$ cat src/rtl/l2cache_plru_ctrl.sv
// ---------------------------------------------------------------------------
// l2cache_plru_ctrl
//
// Sequencer for the L2 tree-PLRU replacement state. It owns the address,
// data and write-enable of the 128 x 7-bit PLRU SRAM and serialises each
// request as: read the set's PLRU word, choose the way (hit echo or victim),
// write the updated word back, then return the way and the old word.
// After reset every entry is swept to zero before the first request is
// accepted.
//
// Tree encoding: node n has children 2n+1 / 2n+2; a bit of 0 means the
// victim lies on the left/lower side. Leaves 3..6 pick way 2*(k-3)+bit.
//
// Optional feature macro: L2_PLRU_STATS_EN
//   When defined, stat_hit_cnt / stat_alloc_cnt count accepted touches and
//   allocs (saturating at 16'hFFFF, cleared by reset and during the sweep).
//
// Ports:
//   clk, rst         system clock (also clocks the SRAM), async active-high reset
//   req_valid/ready  request handshake; req_set, req_op (0 touch, 1 alloc),
//                    req_way (hit way, ignored for alloc)
//   resp_valid/ready response handshake; resp_way, resp_plru_old
//   sram_en/we/addr/din  SRAM controls (we=1 write), sram_dout read data valid
//                        the cycle after a read is issued
//   stat_hit_cnt, stat_alloc_cnt  (only with L2_PLRU_STATS_EN)
//
// All outputs are driven straight from flops. Each flop <sig>_q is loaded
// from <sig>_d, which is computed from the state being entered, so the
// registered outputs always describe the state currently held in state_q.
// ---------------------------------------------------------------------------
module l2cache_plru_ctrl #(
  parameter int SETS  = 128,
  parameter int IDX_W = 7,
  parameter int WAYS  = 8
) (
  input  logic                     clk,
  input  logic                     rst,
  input  logic                     req_valid,
  output logic                     req_ready,
  input  logic [IDX_W-1:0]         req_set,
  input  logic                     req_op,
  input  logic [$clog2(WAYS)-1:0]  req_way,
  output logic                     resp_valid,
  input  logic                     resp_ready,
  output logic [$clog2(WAYS)-1:0]  resp_way,
  output logic [WAYS-2:0]          resp_plru_old,
  output logic                     sram_en,
  output logic                     sram_we,
  output logic [IDX_W-1:0]         sram_addr,
  output logic [WAYS-2:0]          sram_din,
  input  logic [WAYS-2:0]          sram_dout
`ifdef L2_PLRU_STATS_EN
  ,
  output logic [15:0]              stat_hit_cnt,
  output logic [15:0]              stat_alloc_cnt
`endif
);

  localparam int WAY_W = $clog2(WAYS);
  localparam int TREE_W = WAYS - 1;
  localparam logic [IDX_W-1:0] LAST_SET = IDX_W'(SETS - 1);

  typedef enum logic [2:0] {
    INIT = 3'd0,
    IDLE = 3'd1,
    RD   = 3'd2,
    CALC = 3'd3,
    WR   = 3'd4,
    RESP = 3'd5
  } state_t;

  // -------------------------------------------------------------------------
  // Tree helpers (8-way, 7-bit tree)
  // -------------------------------------------------------------------------

  // Walk the tree following the bits to the least-recently-used way.
  function automatic logic [WAY_W-1:0] plru_victim(input logic [TREE_W-1:0] b);
    logic [WAY_W-1:0] w;
    logic [2:0]       mid_idx;
    logic [2:0]       leaf_idx;
    w        = 3'd0;
    w[2]     = b[0];
    mid_idx  = 3'd1 + {2'b00, w[2]};
    w[1]     = b[mid_idx];
    leaf_idx = 3'd3 + {1'b0, w[2:1]};
    w[0]     = b[leaf_idx];
    return w;
  endfunction

  // Point every node on the path to way w away from it; other bits untouched.
  function automatic logic [TREE_W-1:0] plru_update(input logic [TREE_W-1:0] b,
                                                    input logic [WAY_W-1:0]  w);
    logic [TREE_W-1:0] nb;
    logic [2:0]        mid_idx;
    logic [2:0]        leaf_idx;
    nb           = b;
    mid_idx      = 3'd1 + {2'b00, w[2]};
    leaf_idx     = 3'd3 + {1'b0, w[2:1]};
    nb[0]        = ~w[2];
    nb[mid_idx]  = ~w[1];
    nb[leaf_idx] = ~w[0];
    return nb;
  endfunction

  // Saturating 16-bit increment used by the statistics counters.
  function automatic logic [15:0] sat_inc16(input logic [15:0] v);
    logic [15:0] r;
    if (v == 16'hFFFF) begin
      r = v;
    end else begin
      r = v + 16'd1;
    end
    return r;
  endfunction

  // -------------------------------------------------------------------------
  // State
  // -------------------------------------------------------------------------
  state_t             state_q,         state_d;
  logic [IDX_W-1:0]   init_cnt_q,      init_cnt_d;
  logic [IDX_W-1:0]   set_q,           set_d;
  logic               op_q,            op_d;
  logic [WAY_W-1:0]   way_q,           way_d;
  logic               req_ready_q,     req_ready_d;
  logic               resp_valid_q,    resp_valid_d;
  logic [WAY_W-1:0]   resp_way_q,      resp_way_d;
  logic [TREE_W-1:0]  resp_plru_old_q, resp_plru_old_d;
  logic               sram_en_q,       sram_en_d;
  logic               sram_we_q,       sram_we_d;
  logic [IDX_W-1:0]   sram_addr_q,     sram_addr_d;
  logic [TREE_W-1:0]  sram_din_q,      sram_din_d;
`ifdef L2_PLRU_STATS_EN
  logic [15:0]        hit_cnt_q,       hit_cnt_d;
  logic [15:0]        alloc_cnt_q,     alloc_cnt_d;
`endif

  logic [WAY_W-1:0]   way_sel;

  // Way being touched this request: the hit way echoed, or the tree victim.
  always_comb begin
    if (op_q) begin
      way_sel = plru_victim(sram_dout);
    end else begin
      way_sel = way_q;
    end
  end

  // Next-state and next-output logic; every _d holds its _q unless overridden.
  always_comb begin
    state_d         = state_q;
    init_cnt_d      = init_cnt_q;
    set_d           = set_q;
    op_d            = op_q;
    way_d           = way_q;
    req_ready_d     = req_ready_q;
    resp_valid_d    = resp_valid_q;
    resp_way_d      = resp_way_q;
    resp_plru_old_d = resp_plru_old_q;
    sram_en_d       = sram_en_q;
    sram_we_d       = sram_we_q;
    sram_addr_d     = sram_addr_q;
    sram_din_d      = sram_din_q;
`ifdef L2_PLRU_STATS_EN
    hit_cnt_d       = hit_cnt_q;
    alloc_cnt_d     = alloc_cnt_q;
`endif

    case (state_q)
      INIT: begin
`ifdef L2_PLRU_STATS_EN
        hit_cnt_d   = 16'd0;
        alloc_cnt_d = 16'd0;
`endif
        sram_din_d  = '0;
        req_ready_d = 1'b0;
        // sram_en_q low here only in the first cycle out of reset: the
        // write of address 0 has not been presented yet.
        if (!sram_en_q) begin
          init_cnt_d  = '0;
          sram_en_d   = 1'b1;
          sram_we_d   = 1'b1;
          sram_addr_d = '0;
        end else if (init_cnt_q == LAST_SET) begin
          state_d     = IDLE;
          sram_en_d   = 1'b0;
          sram_we_d   = 1'b0;
          req_ready_d = 1'b1;
        end else begin
          init_cnt_d  = init_cnt_q + 1'b1;
          sram_en_d   = 1'b1;
          sram_we_d   = 1'b1;
          sram_addr_d = init_cnt_q + 1'b1;
        end
      end

      IDLE: begin
        sram_en_d = 1'b0;
        sram_we_d = 1'b0;
        if (req_valid && req_ready_q) begin
          set_d       = req_set;
          op_d        = req_op;
          way_d       = req_way;
          req_ready_d = 1'b0;
          sram_en_d   = 1'b1;
          sram_we_d   = 1'b0;
          sram_addr_d = req_set;
          state_d     = RD;
`ifdef L2_PLRU_STATS_EN
          if (req_op) begin
            alloc_cnt_d = sat_inc16(alloc_cnt_q);
          end else begin
            hit_cnt_d   = sat_inc16(hit_cnt_q);
          end
`endif
        end else begin
          req_ready_d = 1'b1;
        end
      end

      RD: begin
        // Read is on the bus this cycle; data returns during CALC.
        sram_en_d = 1'b0;
        sram_we_d = 1'b0;
        state_d   = CALC;
      end

      CALC: begin
        resp_plru_old_d = sram_dout;
        resp_way_d      = way_sel;
        sram_din_d      = plru_update(sram_dout, way_sel);
        sram_en_d       = 1'b1;
        sram_we_d       = 1'b1;
        sram_addr_d     = set_q;
        state_d         = WR;
      end

      WR: begin
        sram_en_d    = 1'b0;
        sram_we_d    = 1'b0;
        resp_valid_d = 1'b1;
        state_d      = RESP;
      end

      RESP: begin
        sram_en_d = 1'b0;
        sram_we_d = 1'b0;
        if (resp_ready) begin
          resp_valid_d = 1'b0;
          req_ready_d  = 1'b1;
          state_d      = IDLE;
        end else begin
          resp_valid_d = 1'b1;
        end
      end

      default: begin
        // Unreachable encoding: restart the sweep from a clean slate.
        state_d         = INIT;
        init_cnt_d      = '0;
        req_ready_d     = 1'b0;
        resp_valid_d    = 1'b0;
        resp_way_d      = '0;
        resp_plru_old_d = '0;
        sram_en_d       = 1'b0;
        sram_we_d       = 1'b0;
        sram_addr_d     = '0;
        sram_din_d      = '0;
      end
    endcase
  end

  // State and output registers with asynchronous reset.
  always_ff @(posedge clk or posedge rst) begin
    if (rst) begin
      state_q         <= INIT;
      init_cnt_q      <= '0;
      set_q           <= '0;
      op_q            <= 1'b0;
      way_q           <= '0;
      req_ready_q     <= 1'b0;
      resp_valid_q    <= 1'b0;
      resp_way_q      <= '0;
      resp_plru_old_q <= '0;
      sram_en_q       <= 1'b0;
      sram_we_q       <= 1'b0;
      sram_addr_q     <= '0;
      sram_din_q      <= '0;
    end else begin
      state_q         <= state_d;
      init_cnt_q      <= init_cnt_d;
      set_q           <= set_d;
      op_q            <= op_d;
      way_q           <= way_d;
      req_ready_q     <= req_ready_d;
      resp_valid_q    <= resp_valid_d;
      resp_way_q      <= resp_way_d;
      resp_plru_old_q <= resp_plru_old_d;
      sram_en_q       <= sram_en_d;
      sram_we_q       <= sram_we_d;
      sram_addr_q     <= sram_addr_d;
      sram_din_q      <= sram_din_d;
    end
  end

`ifdef L2_PLRU_STATS_EN
  // Statistics counters with asynchronous reset.
  always_ff @(posedge clk or posedge rst) begin
    if (rst) begin
      hit_cnt_q   <= 16'd0;
      alloc_cnt_q <= 16'd0;
    end else begin
      hit_cnt_q   <= hit_cnt_d;
      alloc_cnt_q <= alloc_cnt_d;
    end
  end

  assign stat_hit_cnt   = hit_cnt_q;
  assign stat_alloc_cnt = alloc_cnt_q;
`endif

  assign req_ready     = req_ready_q;
  assign resp_valid    = resp_valid_q;
  assign resp_way      = resp_way_q;
  assign resp_plru_old = resp_plru_old_q;
  assign sram_en       = sram_en_q;
  assign sram_we       = sram_we_q;
  assign sram_addr     = sram_addr_q;
  assign sram_din      = sram_din_q;

endmodule

$ cat config.mk
export PLATFORM = asap7
export DESIGN_NAME = l2cache_plru_ctrl
export DESIGN_NICKNAME = d
export VERILOG_FILES = /design/src/rtl/l2cache_plru_ctrl.sv
export SDC_FILE = /design/constraint.sdc
export NUM_CORES = 1
export LEC_CHECK = 0
export ABC_AREA = 1
export BUFFER_PORTS_ARGS = -buffer_cell BUFx2_ASAP7_75t_R
export CAP_MARGIN = 20
export CORE_ASPECT_RATIO = 1.75
export CORE_MARGIN = 1.5
export CORE_UTILIZATION = 47
export CORNER = BC
export DETAILED_ROUTE_END_ITERATION = 6
export GPL_TIMING_DRIVEN = 1
export PLACE_DENSITY = 0.72
export SETUP_SLACK_MARGIN = 40.0
export SLEW_MARGIN = 10
export SYNTH_ARGS = -nofsm -noshare
export SYNTH_HDL_FRONTEND = slang
export SYNTH_SLANG_ARGS = --single-unit
export TNS_END_PERCENT = 10
$ cat constraint.sdc
# times in ps, capacitances in fF
create_clock -name clk -period 178 [get_ports clk]
set_input_delay 35.6 -clock clk [delete_from_list [all_inputs] [get_ports clk]]
set_output_delay 35.6 -clock clk [all_outputs]
set_load 2 [all_outputs]
==> results of run 1 <==
-- power groups by stage --
stage | logic (W) | clock network [W] | registers (W)
finish | 0.00146 | 0.000215 | 0.000761
global route | 0.00153 | 0.000231 | 0.000772
global placement | 0.00136 | 0 | 0.000767
CTS | 0.00142 | 0.000218 | 0.000757
detailed placement | 0.00137 | 0 | 0.000769
floorplan | 0.00102 | 0 | 0.000766
-- path summary, 6_finish.rpt --
kind / from / endpoint
min in group asynchronous: rst / set_q[2]
worst min register to register: resp_plru_old[5] / resp_plru_old[5]
worst max register to register: state_q[1] / req_ready
worst min-delay path: req_way[1] / way_q[1]
max in group asynchronous: rst / resp_plru_old[4]
worst max-delay path: state_q[1] / req_ready
-- cell families (layout without fill, tap and decap cells) --
family | count (synthesis) | after routing | synth area share
xor gates and xnor gates | 3 | 3 | 0.01204
buffers and inverters | 65 | 153 | 0.08501
other | 1 | 49 | 0.001094
DFF | 49 | 49 | 0.4648
AOI/OAI and AO/OA | 95 | 95 | 0.2696
and+or+nand+nor | 72 | 72 | 0.1675
-- stage by stage --
stage / TNS (ps) / cells / area [µm²]
after floorplan: -346.0 / 333 / 42.17
after detailed placement: -1.114 / 496 / 50.74
after CTS: 0 / 509 / 52.05
after global routing: -29.20 / 509 / 52.66
final: -0.3617 / 509 / 52.66
after global placement: -0.9223 / 496 / 50.74
-- registers in the layout, summed over array words and instances (netlist names) --
signal,flops
init_cnt_q,7
op_q,1
req_ready,1
resp_plru_old,7
resp_valid,1
resp_way,3
set_q,7
sram_addr,7
sram_din,7
sram_en,1
sram_we,1
state_q,3
way_q,3
-- layer usage --
| layer | vias to the layer above | GRT usage | share of wire |
|---|---|---|---|
| M4 | 31 | 0.01711 | 0.063 |
| M6 | 0 | 0 | 0 |
| M5 | 0 | 0.02310 | 0.037 |
| M3 | 131 | 0.1723 | 0.60 |
| M1 | 1141 | - | - |
| M7 | - | 0 | 0 |
| M2 | 1592 | 0.1216 | 0.30 |
-- synthesized netlist by cell type, types with 3 or more instances --
cell | count | area share
INVx2 | 3 | 0.0044
AO21x1 | 21 | 0.046
OAI22x1 | 4 | 0.015
NAND2x1 | 22 | 0.048
NOR2x1 | 25 | 0.055
OA21x2 | 10 | 0.026
BUFx2 | 5 | 0.0091
NOR2x2 | 3 | 0.011
AND2x2 | 7 | 0.015
AOI22x1 | 8 | 0.029
DFFASRHQNx1 | 49 | 0.46
AO32x1 | 5 | 0.015
AND3x1 | 6 | 0.013
OAI21x1 | 19 | 0.055
INVx1 | 52 | 0.057
AOI21x1 | 25 | 0.073
-- worst max-delay path: stages, from the launching register on --
cell and delay (ps):
DFFASRHQNx1 60, INVx2 17, AND3x2 29, INVx2 10, BUFx3 17, NAND2x1 15, OAI21x1 11, OAI21x1 6
-- repair_timing --
action	4_1_cts	5_1_grt
setup buffers	5	0
resized for setup	3	36
setup endpoints to repair	77	77
pin swaps	7	7
hold endpoints to repair	0	0
-- final cells by class --
type                    instances  share of cell area
flip-flops and latches         49              0.3527
multi-input cells             170              0.3436
repair buffers                 88              0.1465
inverters                      57             0.05399
well taps                      88             0.04873
tie cells                      49             0.04070
clock buffers                   8             0.01384
==> metrics.md, run 1 <==
| Metric | Value |
|---|---|
| Status | `finished, violations left` |
| Failing checks | `setup timing` |
| Setup CP Type | `reg2reg` |
| Drt drc | `0` |
| Unique cell type count in the Yosys netlist | `32` |
| 1st-iter DRT viols | `45` |
| Hpwl dp | `687.7 µm` |
| P_int | `between 0.001 and 0.0015 W` |
| M4 wire length | `52 µm` |
| Power per cell area | `46240 nW/µm²` |
| Clock-pin slew on the worst setup and hold paths | `19 ps` |
| Sequential area share after synthesis | `0.4648` |
| Period minus WS final | `178.4 ps` |
| M2 wire length | `250 µm` |
| CTS tree | `done` |
| CP Launch Type | `flip-flop` |
| R2R setup slack | `-0.4 ps` |
| Clk_skew | `2.551 ps` |
| Max-cap violations | `0` |
| CP endpoint kind | `flip-flop` |
| Reg2reg path depth | `7` |
| Final Max Tran Viols | `0` |
| Slew @ Worst Pin | `69.46 ps` |
| FMAX | `approximately 5600 MHz` |
| Clock share of power | `0.088` |
| H-tree depth | `2` |
| CP Data Required Time | `209 ps` |
| Maximum VDD drop | `approximately 9.9 mV` |
| TritonCTS Buffers | `5` |
| Net Sw Frac | `0.4274` |
| Layout Area Growth over Synthesis | `31.78%` |
| Clock buffer depth | `2` |
| GPL Wtd Cong | `0.5361` |
| WL M3 | `495 µm` |
| Max-slew headroom | `0.7829` |
| Die Span X | `9.970 µm` |
| Main synth FF type | `DFFASRHQNx1` |
| HP Class | `in2reg` |
| Worst Hold Depth | `2` |
| Seq pwr share | `0.313` |
| Routed vias | `2895` |
| DRT Wirelength | `approximately 830 µm` |
| Fin nets | `around 440` |
| Ant. Diodes | `0` |
| Finish-stage setup viols | `1` |
| Pleak | `26.56 nW` |
| DR pass1 iterations | `4` |
| Register area | `18.57 µm²` |
| Initial Utilization | `0.4867` |
| Worst Path Arrival | `between 200 and 250 ps` |
| FF+latch count, synth | `49` |
| Fill cells | `459` |
| Tcrit/Tclk final | `1.002` |
| Port Buf Inserts | `49` |
| Cell area after synthesis | `39.96 µm²` |
| Die height | `15.20 µm` |
| Synth warn | `1` |
| RSZ-0062 raised after global routing | `yes` |
| WHS | `3.258 ps` |
| Most frequent cells in the layout | `BUFx3, DFFASRHQNx1, TIEHIx1` |
| Avg WL per Cell | `~1.6 µm` |
| Final core utilization | `0.6413` |
| Clk Latency, worst-skew pair | `43 ps` |
| Most common cell after layout, fill and taps aside | `BUFx3` |
| Pwr Total | `0.002435 W` |
| Largest net degree at the start of global routing | `50` |
| Ys async rst share | `1.000` |
| Gr ovfl total | `0` |
| DR vias/cell | `5.688` |
| Setup WS pre-CTS | `-0.6115 ps` |
| CTS root buffer | `BUFx4` |
| Die ar. | `151.5 µm²` |
| CTS Sinks | `49` |
| CTS Hold Bufs | `0` |
| Total Routing Usage GR | `0.07012` |
| # rows | `44` |
| Crit-path max FO | `7` |
| Comb power frac | `0.599` |
| Setup ws final | `-0.3617 ps` |
| Synth Instances | `285` |
| Fin. Hold Viols | `0` |
| Vias in the first global route | `~2900` |
| Avg Inst Size Synth | `0.1402 µm²` |
| Final ANT Viol Nets | `0` |
| Share of layout cells above drive strength 1 | `0.3444` |
| Psw | `0.001041 W` |
| Top-Level Pins | `50` |
| First-pass GRT wire length | `1354 µm` |
| Area occupied by multi-input gates | `18.09 µm²` |
| Placeable Area | `82.11 µm²` |
(Power assumes the default switching activity.)
==> run 2, diff against run 1 <==
- CTS_BUF_LIST: not set -> BUFx2_ASAP7_75t_R
- RECOVER_POWER: not set -> 25
==> run 2 against run 1 <==
The flow still finishes with violations (setup timing). Critical endpoint is now sram_addr[1]. First-iteration DRC count shrank 33%. Worst hold slack better by 0.40 ps. Via count is 0.66% higher. Clock power down 14%. Final cell count up 0.59%. Critical path depth did not move. Largest cell class unchanged. Critical path type unchanged.
==> metrics.md, run 2 (synthesized netlist as in run 1, its figures left out) <==
| Metric | Value |
|---|---|
| Final Max Tran Viols | `0 (unchanged)` |
| Placeable Area | `82.11 µm² (unchanged)` |
| CP Launch Type | `flip-flop (unchanged)` |
| Setup CP Type | `reg2reg (unchanged)` |
| Top-Level Pins | `50 (unchanged)` |
| Tcrit/Tclk final | `1.019 (was 1.002)` |
| Layout Cells excl Fill | `512 (was 509)` |
| HP Class | `in2reg (unchanged)` |
| Power per cell area | `45850 nW/µm² (was 46240 nW/µm²)` |
| Hold Crit Endpoint | `way_q[2] (was way_q[1])` |
| Drt drc | `0 (unchanged)` |
| Port Buf Inserts | `49 (unchanged)` |
| CTS root buffer | `BUFx2 (was BUFx4)` |
| Layout Area Growth over Synthesis | `32.98% (was 31.78%)` |
| Slew @ Worst Pin | `168.3 ps (was 69.46 ps)` |
| # rows | `44 (unchanged)` |
| Routed vias | `2914 (was 2895)` |
| Largest net degree at the start of global routing | `50 (unchanged)` |
| Ant. Diodes | `0 (unchanged)` |
| Setup WS pre-CTS | `-0.6115 ps (unchanged)` |
| Status | `finished, violations left (unchanged)` |
| FF-to-FF Start | `state_q[1] (unchanged)` |
| 1st-iter DRT viols | `30 (was 45)` |
| Pleak | `27.11 nW (was 26.56 nW)` |
| Initial Utilization | `0.4867 (unchanged)` |
| M2 wire length | `251 µm (was 250 µm)` |
| Finish-stage setup viols | `7 (was 1)` |
| Critical Path Start | `state_q[1] (unchanged)` |
| Fin. Hold Viols | `0 (unchanged)` |
| Maximum VDD drop | `9.126 mV (was 9.879 mV)` |
| Hpwl dp | `687.7 µm (unchanged)` |
| Max-cap violations | `0 (unchanged)` |
| DP Cell Count | `496 (unchanged)` |
| Failing checks | `setup timing (unchanged)` |
| Clk Latency, worst-skew pair | `42 ps (was 43 ps)` |
| Worst Hold Depth | `2 (unchanged)` |
| Worst Path Arrival | `210 ps (about the same)` |
| FMAX | `5511 MHz (was 5607 MHz)` |
| Most frequent cells in the layout | `BUFx3, DFFASRHQNx1, TIEHIx1 (unchanged)` |
| M4 wire length | `52 µm (unchanged)` |
| H-tree depth | `2 (unchanged)` |
| Pwr Total | `0.002437 W (was 0.002435 W)` |
| Die Span X | `9.970 µm (unchanged)` |
| Crit-path max FO | `8 (was 7)` |
| Reg2reg path depth | `7 (unchanged)` |
| Die ar. | `151.5 µm² (unchanged)` |
| Clock-pin slew on the worst setup and hold paths | `30 ps (was 19 ps)` |
| Vias in the first global route | `2852 (was 2853)` |
| DR vias/cell | `5.691 (was 5.688)` |
| Share of layout cells above drive strength 1 | `0.3538 (was 0.3444)` |
| DRT Wirelength | `833 µm (was 829 µm)` |
| RSZ-0062 raised after global routing | `yes (unchanged)` |
| Total Routing Usage GR | `0.07044 (was 0.07012)` |
| Reg2reg end | `sram_addr[1] (was req_ready)` |
| Period minus WS final | `181.5 ps (was 178.4 ps)` |
| Final instance area | `53.14 µm² (was 52.66 µm²)` |
| First-pass GRT wire length | `1365 µm (was 1354 µm)` |
| Fin nets | `445 (was 442)` |
| Gr ovfl total | `0 (unchanged)` |
| WHS | `3.662 ps (was 3.258 ps)` |
| Avg WL per Cell | `1.627 µm (was 1.629 µm)` |
| R2R setup slack | `-3 ps (was -0.4 ps)` |
| WL M3 | `494 µm (was 495 µm)` |
| Die height | `15.20 µm (unchanged)` |
| CP Data Required Time | `206 ps (was 209 ps)` |
| Most common cell after layout, fill and taps aside | `BUFx3 (unchanged)` |
| Clock buffer depth | `2 (unchanged)` |
| GPL Wtd Cong | `0.5361 (unchanged)` |
| Setup ws final | `-3.462 ps (was -0.3617 ps)` |
| Clk_skew | `3.823 ps (was 2.551 ps)` |
| DR pass1 iterations | `4 (unchanged)` |
| Max-slew headroom | `0.4739 (was 0.7829)` |
| TritonCTS Buffers | `5 (unchanged)` |
| CTS Sinks | `49 (unchanged)` |
| Final ANT Viol Nets | `0 (unchanged)` |
| CTS tree | `done (unchanged)` |
| CP endpoint kind | `flip-flop (unchanged)` |
| HP Start | `req_way[2] (was req_way[1])` |
| Post-Place Cell Area | `50.74 µm² (unchanged)` |
[run 2: worst max-delay path, stage by stage, from the launching register on]
cell         delay, ps
DFFASRHQNx1         63
AND3x2              26
NAND2x2             14
INVx6                8
AOI21x1             16
BUFx6f              20
AOI21x1              9
AOI21x1              9
[run 2: layout make-up]
type / instances / area, µm²
Fill cell: 459 / 28.97
Multi-Input combinational cell: 170 / 18.31
Inverter: 57 / 2.872
Clock buffer: 8 / 0.5832
Tap cell: 88 / 2.566
Tie cell: 49 / 2.143
Sequential cell: 49 / 18.57
Timing Repair Buffer: 91 / 8.092
[run 2: metrics by stage]
step                setup TNS (ps)    util
global route                -66.22  0.6472
global placement           -0.9223  0.6179
floorplan                   -346.0       -
CTS                         -6.403  0.6445
finish                      -12.65  0.6472
detailed placement          -1.114  0.6179
[run 2: worst max-delay path by stage]
stage,endpoint,slack [ps]
global route,sram_addr[1],-7
CTS,sram_din[2],-2
global placement,sram_din[6],-0.6
detailed placement,sram_din[6],-0.6
floorplan,sram_addr[0],-17
finish,sram_addr[1],-3
[run 2: what timing repair did]
item	CTS	global route
gates cloned	0	0
pin swaps	19	12
endpoints found under the hold margin	0	1
endpoints found under the setup margin	77	77
hold buffers	0	1
gates resized for setup	45	3
setup buffers	5	2
[run 2: routing by layer]
| layer | vias up | track usage | share of wire |
|---|---|---|---|
| M1 | 1147 | - | - |
| M2 | 1605 | 0.1236 | 0.30 |
| M3 | 128 | 0.1721 | 0.59 |
| M4 | 34 | 0.01684 | 0.062 |
| M5 | 0 | 0.02337 | 0.042 |
| M6 | 0 | 0 | 0 |
| M7 | - | 0 | 0 |
[run 2: where the power goes]
group | internal, W | total, W | switching (W)
registers | 0.000640 | 0.000762 | 0.000122
clock network | 0.0000595 | 0.000184 | 0.000125
logic | 0.000688 | 0.00149 | 0.000803
==> run 3, diff against run 2 <==
- RECOVER_POWER: 25 -> 100
==> run 3 against run 2 <==
The flow still finishes with violations (setup timing). Register-to-register slack about the same. Clock skew decreased by 0.098 ps. Clock-buffer cell count unchanged. Critical path type unchanged.
==> metrics.md, run 3 (synthesized netlist as in run 1, its figures left out) <==
| Metric | Value |
|---|---|
| Status | `finished, violations left (unchanged)` |
| Failing checks | `setup timing (unchanged)` |
| Largest delay share family, worst path | `flip-flops (unchanged)` |
| Fin nets | `445 (unchanged)` |
| Slew @ Worst Pin | `166.5 ps (was 168.3 ps)` |
| Hpwl dp | `687.7 µm (unchanged)` |
| Share of layout cells above drive strength 1 | `0.3396 (was 0.3538)` |
| HP Class | `in2reg (unchanged)` |
| WL M3 | `491 µm (was 494 µm)` |
| Power per cell area | `45440 nW/µm² (was 45850 nW/µm²)` |
| Finish-stage setup viols | `7 (unchanged)` |
| Comb power frac | `0.607 (was 0.612)` |
| CP bufs+invs | `2 (unchanged)` |
| RSZ-0062 raised after global routing | `yes (unchanged)` |
| First-pass GRT wire length | `1365 µm (unchanged)` |
| Max-cap violations | `0 (unchanged)` |
| TritonCTS Buffers | `5 (unchanged)` |
| Psw | `0.001041 W (was 0.001049 W)` |
| Vias in the first global route | `2852 (unchanged)` |
| DR vias/cell | `5.693 (was 5.691)` |
| Critical Path Start | `state_q[1] (unchanged)` |
| Setup ws final | `-3.464 ps (was -3.462 ps)` |
| Final instance area | `52.75 µm² (was 53.14 µm²)` |
| DP Cell Count | `496 (unchanged)` |
| CP max stage delay | `63 ps (about the same)` |
| Period minus WS final | `181.5 ps (about the same)` |
| Avg WL per Cell | `1.623 µm (was 1.627 µm)` |
| Net Sw Frac | `0.4341 (was 0.4305)` |
| Drt drc | `0 (unchanged)` |
| CP Data Required Time | `206 ps (about the same)` |
| Most frequent cells in the layout | `BUFx2, DFFASRHQNx1, TIEHIx1 (was BUFx3, DFFASRHQNx1, TIEHIx1)` |
| Routed vias | `2915 (was 2914)` |
| H-tree depth | `2 (unchanged)` |
| M4 wire length | `52 µm (unchanged)` |
| Total Routing Usage GR | `0.07044 (unchanged)` |
| Clock share of power | `0.077 (was 0.076)` |
| Die height | `15.20 µm (unchanged)` |
| Port Buf Inserts | `49 (unchanged)` |
| Worst path most repeated cell | `AOI21x1 (unchanged)` |
| GPL Wtd Cong | `0.5361 (unchanged)` |
| Pleak | `26.47 nW (was 27.11 nW)` |
| Final Max Tran Viols | `0 (unchanged)` |
| Crit path max-delay cell type | `DFFASRHQNx1 (unchanged)` |
| Gr ovfl total | `0 (unchanged)` |
| CP Launch Type | `flip-flop (unchanged)` |
| P_int | `0.001356 W (was 0.001388 W)` |
| CP cell instances | `AND3x2, NAND2x2, INVx6, AOI21x1, BUFx6f, AOI21x1, AOI21x1 (unchanged)` |
| Die Span X | `9.970 µm (unchanged)` |
| Largest net degree at the start of global routing | `50 (unchanged)` |
| Crit-path max FO | `8 (unchanged)` |
| Worst Path Arrival | `210 ps (about the same)` |
| DRT Wirelength | `831 µm (was 833 µm)` |
| Fin. Hold Viols | `0 (unchanged)` |
| Die ar. | `151.5 µm² (unchanged)` |
| Pwr Total | `0.002397 W (was 0.002437 W)` |
| FF-to-FF Start | `state_q[1] (unchanged)` |
| CP endpoint kind | `flip-flop (unchanged)` |
| Clock-pin slew on the worst setup and hold paths | `30 ps (about the same)` |
| Setup CP Type | `reg2reg (unchanged)` |
| Layout Area Growth over Synthesis | `31.99% (was 32.98%)` |
| FMAX | `5511 MHz (about the same)` |
| 1st-iter DRT viols | `30 (unchanged)` |
| TNS Setup | `-12.66 ps (was -12.65 ps)` |
| M2 wire length | `250 µm (was 251 µm)` |
| CTS Sinks | `49 (unchanged)` |
| Maximum VDD drop | `9.087 mV (was 9.126 mV)` |
| Top-Level Pins | `50 (unchanged)` |
| Layout Cells excl Fill | `512 (unchanged)` |
| Setup WS pre-CTS | `-0.6115 ps (unchanged)` |
| Placeable Area | `82.11 µm² (unchanged)` |
| Most common cell after layout, fill and taps aside | `BUFx2 (was BUFx3)` |
| CTS tree | `done (unchanged)` |
| Clock buffer depth | `2 (unchanged)` |
| # rows | `44 (unchanged)` |
| Clk_skew | `3.725 ps (was 3.823 ps)` |
| Ant. Diodes | `0 (unchanged)` |
| Final ANT Viol Nets | `0 (unchanged)` |
| HP Start | `req_way[2] (unchanged)` |
| Tcrit/Tclk final | `1.019 (about the same)` |
| Seq pwr share | `0.316 (was 0.313)` |
| Post-Place Cell Area | `50.74 µm² (unchanged)` |
| DR pass1 iterations | `4 (unchanged)` |
| Initial Utilization | `0.4867 (unchanged)` |
| Clk Latency, worst-skew pair | `42 ps (about the same)` |
| CTS root buffer | `BUFx2 (unchanged)` |
| Max-slew headroom | `0.4797 (was 0.4739)` |
==> run 3: cell count changes in the layout (fill, tap and decap cells not counted) <==
cell / delta
BUFx2: +21
BUFx3: -21
INVx1: +6
INVx2: -6
==> run 3: layer usage <==
metal | global-route usage | vias up | share of wire
M1 | - | 1147 | -
M2 | 0.1236 | 1601 | 0.30
M3 | 0.1721 | 131 | 0.59
M4 | 0.01684 | 36 | 0.063
M5 | 0.02337 | 0 | 0.043
M6 | 0 | 0 | 0
M7 | 0 | - | 0
==> run 3: repair_timing <==
item / 4_1_cts / 5_1_grt
endpoints found under the setup margin: 77 / 77
resized for setup: 45 / 3
pin swaps: 19 / 12
hold buffers: 0 / 1
setup buffers: 5 / 2
hold endpoints to repair: 0 / 1
==> run 3: power groups by stage <==
stage / sequential [W] / combinational [W] / clock [W]
after global placement: 0.000767 / 0.00136 / 0
after CTS: 0.000761 / 0.00150 / 0.000188
final: 0.000756 / 0.00146 / 0.000185
after detailed placement: 0.000769 / 0.00137 / 0
after floorplan: 0.000766 / 0.00102 / 0
after global routing: 0.000767 / 0.00153 / 0.000200
==> run 3: area by class of cell <==
| type | instances | area, µm² |
|---|---|---|
| Timing Repair Buffer | 91 | 7.786 |
| Clock buffer | 8 | 0.5832 |
| Fill cell | 474 | 29.36 |
| Tap cell | 88 | 2.566 |
| Inverter | 57 | 2.785 |
| Tie cell | 49 | 2.143 |
| Multi-Input combinational cell | 170 | 18.31 |
| Sequential cell | 49 | 18.57 |
==> run 3: stage by stage <==
step	hold slack (ps)	util
5_1_grt	0.3619	0.6424
4_1_cts	2.673	0.6445
6_report	3.670	0.6424
3_3_place_gp	38.05	0.6179
3_5_place_dp	38.32	0.6179
2_1_floorplan	37.00	-
==> run 3: worst paths after layout <==
check	endpoint	slack, ps	cells after the start
worst max-delay path	sram_addr[1]	-3	7
worst min-delay path	way_q[2]	4	2
worst min register to register	resp_plru_old[5]	39	1
min in group asynchronous	set_q[2]	37	3
max in group asynchronous	init_cnt_q[6]	102	3
worst max register to register	sram_addr[1]	-3	7
